--- config.mk ---
export PLATFORM = ihp-sg13g2
export DESIGN_NAME = product_accumulator
export DESIGN_NICKNAME = d
export VERILOG_FILES = /design/src/rtl/product_accumulator.sv
export SDC_FILE = /design/constraint.sdc
export NUM_CORES = 1
export LEC_CHECK = 0
export BUFFER_PORTS_ARGS = -buffer_cell sg13g2_buf_2
export CAP_MARGIN = 20
export CORE_MARGIN = 20
export CORE_UTILIZATION = 60
export DETAILED_ROUTE_END_ITERATION = 7
export PLACE_DENSITY = 0.95
export SETUP_SLACK_MARGIN = 0.5
export SLEW_MARGIN = 15
export SYNTH_ARGS = -nofsm -noshare
export SYNTH_HDL_FRONTEND = slang
export SYNTH_SLANG_ARGS = --single-unit
--- constraint.sdc ---
create_clock -name clk -period 3.11 [get_ports clk]
set_input_delay 0.1555 -clock clk [delete_from_list [all_inputs] [get_ports clk]]
set_output_delay 0.1555 -clock clk [all_outputs]
set_load 0.01 [all_outputs]
--- src/rtl/product_accumulator.sv ---
// Sums LEN consecutive unsigned products into an ACC_WIDTH accumulator and presents the sum on a valid/ready port.
// Optional macro PRODUCT_ACCUMULATOR_SATURATE_EN: clamp to all-ones on carry-out instead of wrapping.
module product_accumulator #(
  parameter int SIZE      = 8,
  parameter int LEN       = 4,
  parameter int ACC_WIDTH = 18,
  localparam int CW       = $clog2(LEN+1)
) (
  input  logic                 clk,
  input  logic                 rst_n,
  input  logic                 clear,
  input  logic                 prod_valid,
  output logic                 prod_ready,
  input  logic [2*SIZE-1:0]    prod,
  input  logic                 prod_over,
  output logic                 res_valid,
  input  logic                 res_ready,
  output logic [ACC_WIDTH-1:0] res,
  output logic                 res_over,
  output logic [CW-1:0]        beat_cnt
);

  generate
    if (ACC_WIDTH < 2*SIZE) begin : g_chk_w
      $error("product_accumulator: ACC_WIDTH must be >= 2*SIZE");
    end
    if (LEN < 1) begin : g_chk_len
      $error("product_accumulator: LEN must be >= 1");
    end
  endgenerate

  typedef enum logic {ACCUM, HOLD} state_t;

  state_t               state;
  logic [ACC_WIDTH-1:0] acc;
  logic [ACC_WIDTH:0]   sum;
  logic [ACC_WIDTH-1:0] acc_nxt;
  logic                 accept;
  logic                 last;

  assign prod_ready = (state == ACCUM);
  assign res_valid  = (state == HOLD);
  assign res        = acc;
  assign accept     = prod_valid & prod_ready;
  assign last       = (beat_cnt == CW'(LEN-1));
  assign sum        = {1'b0, acc} + (ACC_WIDTH+1)'(prod);

`ifdef PRODUCT_ACCUMULATOR_SATURATE_EN
  // Once clamped, any further nonzero add carries again, so the clamp sticks.
  assign acc_nxt = sum[ACC_WIDTH] ? {ACC_WIDTH{1'b1}} : sum[ACC_WIDTH-1:0];
`else
  assign acc_nxt = sum[ACC_WIDTH-1:0];
`endif

  always_ff @(posedge clk or negedge rst_n) begin
    if (!rst_n) begin
      state    <= ACCUM;
      acc      <= '0;
      beat_cnt <= '0;
      res_over <= 1'b0;
    end else if (clear) begin
      state    <= ACCUM;
      acc      <= '0;
      beat_cnt <= '0;
      res_over <= 1'b0;
    end else begin
      case (state)
        ACCUM: if (accept) begin
          acc      <= acc_nxt;
          res_over <= res_over | prod_over | sum[ACC_WIDTH];
          beat_cnt <= beat_cnt + 1'b1;
          if (last) state <= HOLD;
        end
        HOLD: if (res_ready) begin
          state    <= ACCUM;
          acc      <= '0;
          beat_cnt <= '0;
          res_over <= 1'b0;
        end
        default: state <= ACCUM;
      endcase
    end
  end

endmodule

-- After elaboration in Yosys (flattened, before gate mapping)
Cells that the tools add are included.
- logic and storage cells: 31
- bits in registers: 23
- bitwise logic cells: 4
- multiplexer cells: 17
- equal/unequal tests: 3
- add/sub/neg operators: 2
- reductions and logical operators: 1
- operator list (operator ; number):
    $mux W18 ; 3
    $pmux W18 S2 ; 1
    $add A18 B16 Y19 ; 1
    $mux W3 ; 3
    $mux W1 ; 7
    $pmux W3 S2 ; 1
    $pmux W1 S2 ; 2
    $add A3 B1 Y3 const B ; 1
    $eq A3 B2 Y1 const B ; 1
    $ne A3 B2 Y1 const B ; 1
    $ne A3 B3 Y1 const B ; 1
    $or A1 B1 Y1 ; 2
    $reduce_and A2 Y1 ; 1
    $and A1 B1 Y1 ; 1
    $not A1 Y1 ; 1

-- Longest topological paths before layout
Gate-level depths: netlist of run 1.
- word-level depth: 5
- mapped depth: 11

-- Worst setup path before layout of run 1
Ideal clock, no wire load.
- path type: reg-to-reg
- from: register acc[1], in the netlist res[1]
- to: register acc[12], in the netlist res[12]
- arrival: 1.479 ns
- slack: 1.508 ns
- path buffers: 0
- cell stages (with the launch flop): 11
- period minus slack after synthesis: 1.602 ns
- path through: dfrbpq_1 -> a22oi_1 -> o21ai_1 -> a22oi_1 -> o21ai_1 -> nand3_1 -> a221oi_1 -> nor4_1 -> nor4_2 -> nand2b_1 -> o21ai_1
- word-level cells in the longest chain between the ends: 4
- ends and longest elaborated chain (element ; line ; RTL):
    from (decl) ; 35 ; logic [ACC_WIDTH-1:0] acc;
    from (signal assigned) ; 69 ; acc <= acc_nxt;
    $add A18 B16 Y19 ; 46 ; assign sum = {1'b0, acc} + (ACC_WIDTH+1)'(prod);
    $mux W18 ; 68 ; ACCUM: if (accept) begin
    $pmux W18 S2 ; 67 ; case (state)
    $mux W18 ; 61 ; end else if (clear) begin
Every way passes these cells. The select of a mux whose other input is x is not followed.
A chain may end at the register's enable or synchronous reset.

-- Worst setup path in the final report of run 1
- from: register acc[1], in the netlist res[1]
- to: register acc[17], in the netlist res[17]
The elaborated chain is that of the path after synthesis.

==> flow_metrics.py, run 1 <==
metrics = {
    "power": {
        "p_leak_nw": 111.1,
        "p_total_uw": 901.6,
        "p_per_area_nw_per_um2": 225.3,
        "peakVddDrop_mv": 1.961,
    },
    "yosys": {
        "yosys_warnings": 1,
        "yosysSeqAreaShare": 0.3213,
        "synth.cell_area_sq_um": 3507,
        "synthCells": 274,
        "ys.flop_type": "dfrbpq_1",
        "syn_avg_cell_area_sq_um": 12.80,
        "synth_cell_type_count": 28,
        "synth.net_count": 296,
        "ys_ff_latch": 23,
    },
    "final_layout": {
        "layout_common_cells": "buf_2, o21ai_1, nand2_1",
        "fin_area_sq_um": 4001,
        "synthToLayoutAreaGrowth_pct": 14.07,
        "final_core_util": 0.7345,
        "num-fill-cells": 271,
        "layout-drive-gt1-share": 0.1606,
        "antenna_cells": 0,
        "instances_no_fill": 330,
        "nets": 353,
        "layout_commonest_cell": "buf_2",
    },
    "global_routing": {
        "grt_pass1_wl_um": 12140,
        "antenna_found_initial": 0,
        "grt_overflow_total": 0,
        "grt_max_degree": 9,
        "track_usage": 0.07715,
        "grt_pass1_vias": 2055,
    },
    "clock_tree": {
        "cts-root-buf": "buf_4",
        "ctsHoldBuffers": 0,
        "numCtsBuffers": 5,
        "ctsResizeCount": 0,
        "cts.sinks": 23,
        "clock_latency_ns": 0.20,
        "cts.clk_slew.worst_paths_ns": 0.05,
        "postCtsSetupBuffers": 0,
        "clk_path_buf_depth": 2,
        "cts_tree": "built",
        "cts_max_level": 2,
    },
    "sta": {
        "setup_tns_ns": 0,
        "slew_headroom": 0.8895,
        "finalCritPeriodShare": 0.5903,
        "fin_crit_ns": 1.836,
        "setup_viol": 0,
        "rsz0062_at_grt": "no",
        "clock-skew-final_ns": 0.005385,
        "worst_slew_pin_slew_ns": 0.2770,
        "fmax_mhz": 544.7,
        "finalHoldViolCount": 0,
        "drv_fanout": 0,
        "layout_setup_ws_ns": 1.274,
        "whs_ns": 0.1015,
        "report.final.slew_viol_count": 0,
    },
    "floorplan": {
        "start_util": 0.6439,
        "die_h_um": 116.5,
        "die_w_um": 116.5,
        "io_pins": 46,
        "tapCellCount": 0,
        "coreArea_sq_um": 5447,
        "dieArea_sq_um": 13560,
        "placementRows": 19,
    },
    "routing": {
        "drt_iter0_drc": 118,
        "num_vias": 2170,
        "wl_per_cell_um": 22.76,
        "drtAntennaViolNets": 0,
        "viasPerCell": 6.576,
        "drt-total-wl_um": 7510,
        "drc": 0,
        "wl_metal4_um": 404,
        "wl_metal3_um": 3105,
        "metal2_length_um": 4000,
        "drt_pass1_iterations": 4,
    },
    "placement": {
        "gp_congestion": 0.5359,
        "port_buffers": 45,
        "postPlaceCellArea_sq_um": 3923,
        "dp.cells": 324,
        "place_worst_setup_slack_ns": 1.351,
        "place_hpwl_um": 5958,
    },
    "critical_path": {
        "crit_buf_inv": 0,
        "crit_type": "reg2reg",
        "crit_top_cell": "a22oi_1",
        "cp_max_fo": 7,
        "crit_required_ns": 3.17,
        "path_cells": "a22oi_1 -> o21ai_1 -> nand3_1 -> and4_1 -> nor4_2 -> o21ai_1 -> a22oi_1 -> a21oi_1 -> nand3b_1 -> a22oi_1",
        "end_kind": "register",
        "crit_arrival_ns": 1.90,
        "start_kind": "register",
        "cpLargestDelayFamily": "simple AND/OR/NAND/NOR gates",
        "critical_path.max_stage_delay_ns": 0.25,
        "slowest_stage": "dfrbpq_1",
    },
    "flow_run": {
        "drv_cap": 0,
    },
    "status": {
        "outcome": "finished, final reports clean",
    },
    "min_path": {
        "worstHoldPathType": "in2reg",
    },
}
==> cell families (layout without fill, tap and decap cells) <==
| group | after synthesis | count (layout) | share of synthesized area |
|---|---|---|---|
| AND/OR/NAND/NOR | 113 | 113 | 0.2949 |
| XOR/XNOR | 16 | 16 | 0.06623 |
| buffers and inverters | 33 | 89 | 0.06364 |
| multiplexers | 3 | 3 | 0.01552 |
| flip-flops | 23 | 23 | 0.3213 |
| AO/OA/AOI/OAI | 86 | 86 | 0.2384 |
==> worst register-to-register path, delay by kind of cell, from the launching register on <==
kind	cells	stage delay [ns]
compound gates	6	0.73
flops	1	0.25
simple gates	4	0.73
==> path summary, 6_finish.rpt <==
path	from	end	slack (ns)	depth (start not counted)
hold / removal	clear	res_valid	0.10	2
max in group asynchronous	rst_n	beat_cnt[2]	2.43	3
setup reg to reg	res[1]	res[17]	1.27	10
min in group asynchronous	rst_n	res[16]	0.15	1
setup / recovery	res[1]	res[17]	1.27	10
hold reg to reg	res[17]	res[17]	0.34	2
==> power by group <==
| part | switching [mW] | internal (mW) |
|---|---|---|
| combinational | 0.160 | 0.120 |
| clock | 0.0712 | 0.0604 |
| sequential | 0.0342 | 0.456 |
==> cells in the mapped netlist (4+ instances only) <==
cell      number  share of area
dfrbpq_1      23           0.32
or2_1          4          0.010
buf_4          4          0.017
o21ai_1       42           0.11
a221oi_1       4          0.017
nand3_1        8          0.021
and2_1         7          0.018
buf_1          4         0.0083
nand3b_1       5          0.018
xnor2_1       14          0.058
inv_1         25          0.039
a21oi_1       24          0.062
a22oi_1       13          0.040
nor3_1         9          0.023
or3_1          7          0.025
nand2b_1       7          0.018
nor4_1         5          0.016
nor2_1        24          0.050
nand2_1       27          0.056
==> cell type report <==
type                    count  area, sq um  share of cell area
repair buffers             58        502.6              0.1256
inverters                  25        136.1             0.03401
flip-flops and latches     23         1127              0.2816
clock buffers               5        72.58             0.01814
multi-input cells         218         2157              0.5392
clock inverters             1        5.443            0.001361
==> layer usage <==
metal	global-route usage	up-vias	share of wire
Metal2	0.2084	990	0.53
Metal5	0	-	0
Metal3	0.1126	87	0.41
Metal1	-	1093	-
Metal4	0	0	0.054
==> flip-flops by register name, summed over array words and instances (netlist names) <==
signal / count
res: 18
beat_cnt: 3
res_over: 1
res_valid: 1
Power figures use the tool's default switching activity.
==> inputs of run 2 (changes only) <==
Settings changed: CORE_UTILIZATION 60 to 56, PLACE_DENSITY 0.95 to 0.92.
Clock period 3.11 ns to 1.8 ns, I/O delays scaled along.
==> run 2 against run 1 <==
Effect of this change: the flow now finishes with violations (setup timing); sequential share of layout area is 3.7 points lower; die area up 4.7%; clock skew rose by 0.0059 ns; cell area increased by 16%; non-clock buffer count grew 69; routed wire length rose by 33%.
==> flow_metrics.py, run 2 (same netlist as run 1, synthesis figures left out) <==
metrics = {
    "status": {
        "outcome": "finished, violations left",
        "violations": "setup timing",
    },
    "critical_path": {
        "ff2ff_path_depth": 15,
        "cp.depth": 15,
        "worstSetupEndpoint": "res[9]",
        "end_kind": "register",
        "cpLargestDelayFamily": "compound AO/OA/AOI/OAI gates",
        "crit_type": "reg2reg",
        "start_kind": "register",
        "path_cells": "a22oi_1 -> o21ai_1 -> a22oi_1 -> o21ai_1 -> buf_2 -> nand3_1 -> buf_2 -> buf_1 -> buf_1 -> buf_1 -> buf_1 -> a21oi_2 -> xnor2_1 -> a21oi_1 -> o21ai_1",
        "crit_required_ns": 1.89,
        "cp_max_fo": 5,
        "rr_endpoint": "res[9]",
        "crit_arrival_ns": 2.01,
        "crit_top_cell": "buf_1",
        "r2r_start": "res[1]",
        "critical_path.max_stage_delay_ns": 0.21,
        "startpoint": "res[1]",
        "crit_buf_inv": 6,
        "reg2reg_slack_ns": -0.12,
        "slowest_stage": "dfrbpq_2",
    },
    "sta": {
        "drv_fanout": 0,
        "finalHoldViolCount": 0,
        "slew_headroom": 0.8918,
        "layout_setup_ws_ns": -0.1226,
        "rsz0062_at_grt": "yes",
        "report.final.slew_viol_count": 0,
        "finalCritPeriodShare": 1.068,
        "fin_crit_ns": 1.923,
        "setup_tns_ns": -0.6142,
        "setup_viol": 8,
        "worst_slew_pin_slew_ns": 0.2713,
        "clock-skew-final_ns": 0.01124,
        "whs_ns": 0.05467,
        "fmax_mhz": 520.1,
    },
    "final_layout": {
        "synthToLayoutAreaGrowth_pct": 32.59,
        "num-fill-cells": 209,
        "antenna_cells": 0,
        "seq_area_sq_um": 1136,
        "layout_commonest_cell": "buf_2",
        "instances_no_fill": 401,
        "nets": 422,
        "largest_reg_flops": 18,
        "final_core_util": 0.7814,
        "layout-drive-gt1-share": 0.2444,
        "layout_common_cells": "buf_2, buf_1, o21ai_1",
        "multiInputGateArea_sq_um": 2243,
        "fin_area_sq_um": 4650,
    },
    "power": {
        "p_leak_nw": 122.1,
        "p_total_mw": 1.744,
        "peakVddDrop_mv": 4.929,
        "p_per_area_nw_per_um2": 375.1,
    },
    "floorplan": {
        "placementRows": 20,
        "io_pins": 46,
        "coreArea_sq_um": 5951,
        "dieArea_sq_um": 14190,
        "tapCellCount": 0,
        "die_h_um": 119.1,
        "start_util": 0.5893,
        "die_w_um": 119.1,
    },
    "global_routing": {
        "grt_max_degree": 9,
        "grt_pass1_vias": 2412,
        "grt_pass1_wl_um": 14830,
        "antenna_found_initial": 0,
        "track_usage": 0.09206,
        "grt_overflow_total": 0,
    },
    "routing": {
        "drt-total-wl_um": 9978,
        "wl_metal3_um": 3746,
        "drc": 0,
        "drtAntennaViolNets": 0,
        "wl_metal4_um": 1485,
        "viasPerCell": 6.758,
        "wl_per_cell_um": 24.88,
        "drt_pass1_iterations": 4,
        "metal2_length_um": 4703,
        "drt_iter0_drc": 282,
        "num_vias": 2710,
    },
    "clock_tree": {
        "ctsHoldBuffers": 0,
        "cts.clk_slew.worst_paths_ns": 0.06,
        "numCtsBuffers": 5,
        "cts_max_level": 2,
        "cts-root-buf": "buf_4",
        "clk_path_buf_depth": 2,
        "cts.sinks": 23,
        "clock_latency_ns": 0.21,
        "cts_tree": "built",
    },
    "placement": {
        "dp.cells": 324,
        "gp_congestion": 0.5243,
        "postPlaceCellArea_sq_um": 3955,
        "place_hpwl_um": 5912,
        "port_buffers": 45,
        "place_worst_setup_slack_ns": 0.06247,
    },
    "flow_run": {
        "drv_cap": 0,
    },
    "min_path": {
        "worstHoldPathType": "in2reg",
    },
}
-- run 2: changes by cell type in the layout (fill, tap and decap cells not counted), sizes merged --
cell,previous run,this run
buf,63,134
-- run 2: area by class of cell --
class                   count  area share
inverters                  25     0.02926
repair buffers            127      0.2243
clock buffers               7     0.01873
flip-flops and latches     23      0.2442
clock inverters             1    0.001171
multi-input cells         218      0.4822
-- run 2: worst min-delay path by stage --
stage / from / to / slack, ns / cells after the start
4_1_cts: clear / res_valid / 0.04 / 2
2_1_floorplan: clear / res_valid / 0.14 / 1
3_3_place_gp: clear / res_valid / 0.23 / 2
3_5_place_dp: clear / res_valid / 0.25 / 2
6_report: clear / beat_cnt[2] / 0.05 / 2
5_1_grt: rst_n / res[17] / 0.05 / 1
-- run 2: what timing repair did --
action	4_1_cts	5_1_grt
endpoints found under the setup margin	14	18
setup buffers	61	8
pin swaps	23	31
resized for setup	5	27
-- run 2: routing by layer --
metal	track usage	part of all wire	vias to the layer above
Metal5	0	0.0042	-
Metal4	0.01497	0.15	7
Metal2	0.2514	0.47	1204
Metal3	0.1214	0.38	269
Metal1	-	-	1230
-- run 2: power by group --
group	internal (mW)	switching, mW
sequential	0.792	0.0609
combinational	0.294	0.352
clock	0.117	0.129
total	1.20	0.542
==> inputs of run 3 (changes only) <==
Settings changed: ABC_AREA set to 1, CORE_UTILIZATION 56 to 54.
==> run 3 against run 2 <==
Effect of this change: the flow still finishes with violations (setup timing); critical path depth up 4; synthesized cell count shrank 15%; synthesized area fell by 18%; critical endpoint is now res[4]; largest power group unchanged.
==> flow_metrics.py, run 3 <==
metrics = {
    "floorplan": {
        "placementRows": 18,
        "die_h_um": 112.8,
        "tapCellCount": 0,
        "start_util": 0.5798,
        "die_w_um": 112.8,
        "dieArea_sq_um": 12720,
        "io_pins": 46,
        "coreArea_sq_um": 4932,
    },
    "critical_path": {
        "reg2reg_slack_ns": -0.23,
        "end_kind": "register",
        "cp_max_fo": 3,
        "crit_arrival_ns": 2.10,
        "crit_required_ns": 1.87,
        "start_kind": "register",
        "crit_type": "reg2reg",
    },
    "sta": {
        "worst_slew_pin_slew_ns": 0.2554,
        "report.final.slew_viol_count": 0,
        "finalCritPeriodShare": 1.130,
        "whs_ns": 0.09414,
        "rsz0062_at_grt": "yes",
        "slew_headroom": 0.8981,
        "drv_fanout": 0,
        "layout_setup_ws_ns": -0.2341,
        "setup_tns_ns": -2.177,
        "finalHoldViolCount": 0,
        "fmax_mhz": 491.6,
        "setup_viol": 13,
        "clock-skew-final_ns": 0.01272,
        "fin_crit_ns": 2.034,
    },
    "global_routing": {
        "grt_pass1_wl_um": 13490,
        "antenna_found_initial": 0,
        "grt_max_degree": 9,
        "track_usage": 0.09721,
        "grt_pass1_vias": 2100,
        "grt_overflow_total": 0,
    },
    "power": {
        "netSwitchingFraction": 0.3196,
        "power.net_switching_uw": 569.9,
        "combinationalPowerShare": 0.364,
        "p_per_area_nw_per_um2": 431.9,
        "peakVddDrop_mv": 5.504,
        "p_total_mw": 1.784,
        "clkPwrFrac": 0.142,
        "p_leak_nw": 83.72,
        "seqPwrFrac": 0.493,
        "intPower_mw": 1.214,
    },
    "yosys": {
        "synth.largest_area_cell": "dfrbpq_1",
        "yosysMostFrequentCell": "nand2_1",
        "synth_cell_type_count": 21,
        "yosys_warnings": 1,
        "synthCells": 233,
        "ys.flop_type": "dfrbpq_1",
        "synth.net_count": 255,
        "synth_top_area_share": 0.3940,
        "yosysSeqAreaShare": 0.3940,
        "synth.cell_area_sq_um": 2859,
        "synth_common_cells": "nand2_1, inv_1, nor2_1, dfrbpq_1, o21ai_1",
        "synthTopCellsByArea": "dfrbpq_1, nand2_1, o21ai_1",
        "syn_avg_cell_area_sq_um": 12.27,
        "ys_ff_latch": 23,
    },
    "final_layout": {
        "antenna_cells": 0,
        "fin_area_sq_um": 4130,
        "nets": 403,
        "layout_commonest_cell": "buf_1",
        "synthToLayoutAreaGrowth_pct": 44.42,
        "layout_common_cells": "buf_1, buf_2, nand2_1",
        "final_core_util": 0.8374,
        "largest_reg_flops": 18,
        "instances_no_fill": 382,
        "layout-drive-gt1-share": 0.2749,
    },
    "placement": {
        "place_hpwl_um": 4635,
        "port_buffers": 45,
        "dp.cells": 282,
        "place_worst_setup_slack_ns": 0.06279,
        "postPlaceCellArea_sq_um": 3284,
        "gp_congestion": 0.5216,
    },
    "clock_tree": {
        "clk_path_buf_depth": 2,
        "cts.clk_slew.worst_paths_ns": 0.05,
        "cts_max_level": 2,
        "cts_tree": "built",
        "clock_latency_ns": 0.21,
        "ctsHoldBuffers": 0,
        "cts.sinks": 23,
        "numCtsBuffers": 5,
        "cts-root-buf": "buf_4",
    },
    "routing": {
        "drc": 0,
        "drt-total-wl_um": 10100,
        "drt_iter0_drc": 278,
        "viasPerCell": 6.319,
        "drtAntennaViolNets": 0,
        "drt_pass1_iterations": 4,
        "num_vias": 2414,
        "wl_per_cell_um": 26.45,
    },
    "status": {
        "outcome": "finished, violations left",
        "violations": "setup timing",
    },
    "min_path": {
        "worstHoldPathType": "in2async",
    },
    "flow_run": {
        "drv_cap": 0,
    },
}
[run 3: cell count changes after synthesis, sizes merged, moves of 7 or more]
cell / previous run / this run
nor3: 9 / 1
and2: 7 / 0
nor4: 7 / 0
or3: 7 / 0
inv: 25 / 34
xnor2: 14 / 2
nand3: 8 / 16
nand2: 27 / 66
a22oi: 13 / 0
o21ai: 42 / 21
[run 3: power by group through the flow]
stage	sequential [mW]	combinational, mW	clock [mW]
after floorplan	0.888	0.258	0
after detailed placement	0.878	0.424	0
after global placement	0.874	0.413	0
final	0.880	0.650	0.254
after global routing	0.885	0.697	0.270
after CTS	0.869	0.526	0.241
[run 3: cell families after synthesis]
kind of cell,Yosys count,share of synthesized area
buffers and inverters,37,0.08058
flip-flops,23,0.3940
XOR/XNOR,5,0.02538
AO/OA/AOI/OAI,40,0.1282
AND/OR/NAND/NOR,128,0.3718
[run 3: path summary, 6_finish.rpt]
path	startpoint	endpoint	depth (start not counted)
max in group asynchronous	rst_n	res[4]	3
max	res[1]	res[4]	19
min in group clk	res_ready	res_valid	3
min	rst_n	res[14]	1
min reg2reg	res[0]	res[0]	2
max reg2reg	res[1]	res[4]	19
[run 3: area by class of cell]
| cell class | instances | area, sq um |
|---|---|---|
| multi-input combinational | 173 | 1544 |
| timing repair buffer | 144 | 1176 |
| sequential | 23 | 1130 |
| fill | 186 | 802.0 |
| inverter | 34 | 186.9 |
| clock buffer | 7 | 87.09 |
| clock inverter | 1 | 5.443 |
[run 3: per-layer routing]
layer,track usage,wire (um),share of wire,up-vias
Metal3,0.1207,3795,0.38,259
Metal5,0,0,0,-
Metal2,0.2618,4214,0.42,1105
Metal1,-,-,-,1050
Metal4,0.02968,2094,0.21,0
[run 3: critical path: stages, from the launching register on]
cell      delay, ns
dfrbpq_2       0.20
xor2_1         0.19
nand2_2        0.10
buf_1          0.09
nand2_2        0.03
nand3_1        0.14
o21ai_1        0.15
buf_1          0.13
buf_1          0.07
buf_1          0.07
buf_2          0.08
buf_2          0.08
buf_2          0.07
buf_2          0.07
buf_1          0.07
buf_2          0.08
buf_2          0.07
nand2b_1       0.07
nand3_1        0.09
o21ai_1        0.07
[run 3: repair_timing]
item | in CTS | in global routing
setup buffers | 83 | 9
gates resized for setup | 1 | 35
hold endpoints to repair | 0 | 0
endpoints found under the setup margin | 11 | 22
pin swaps | 7 | 9
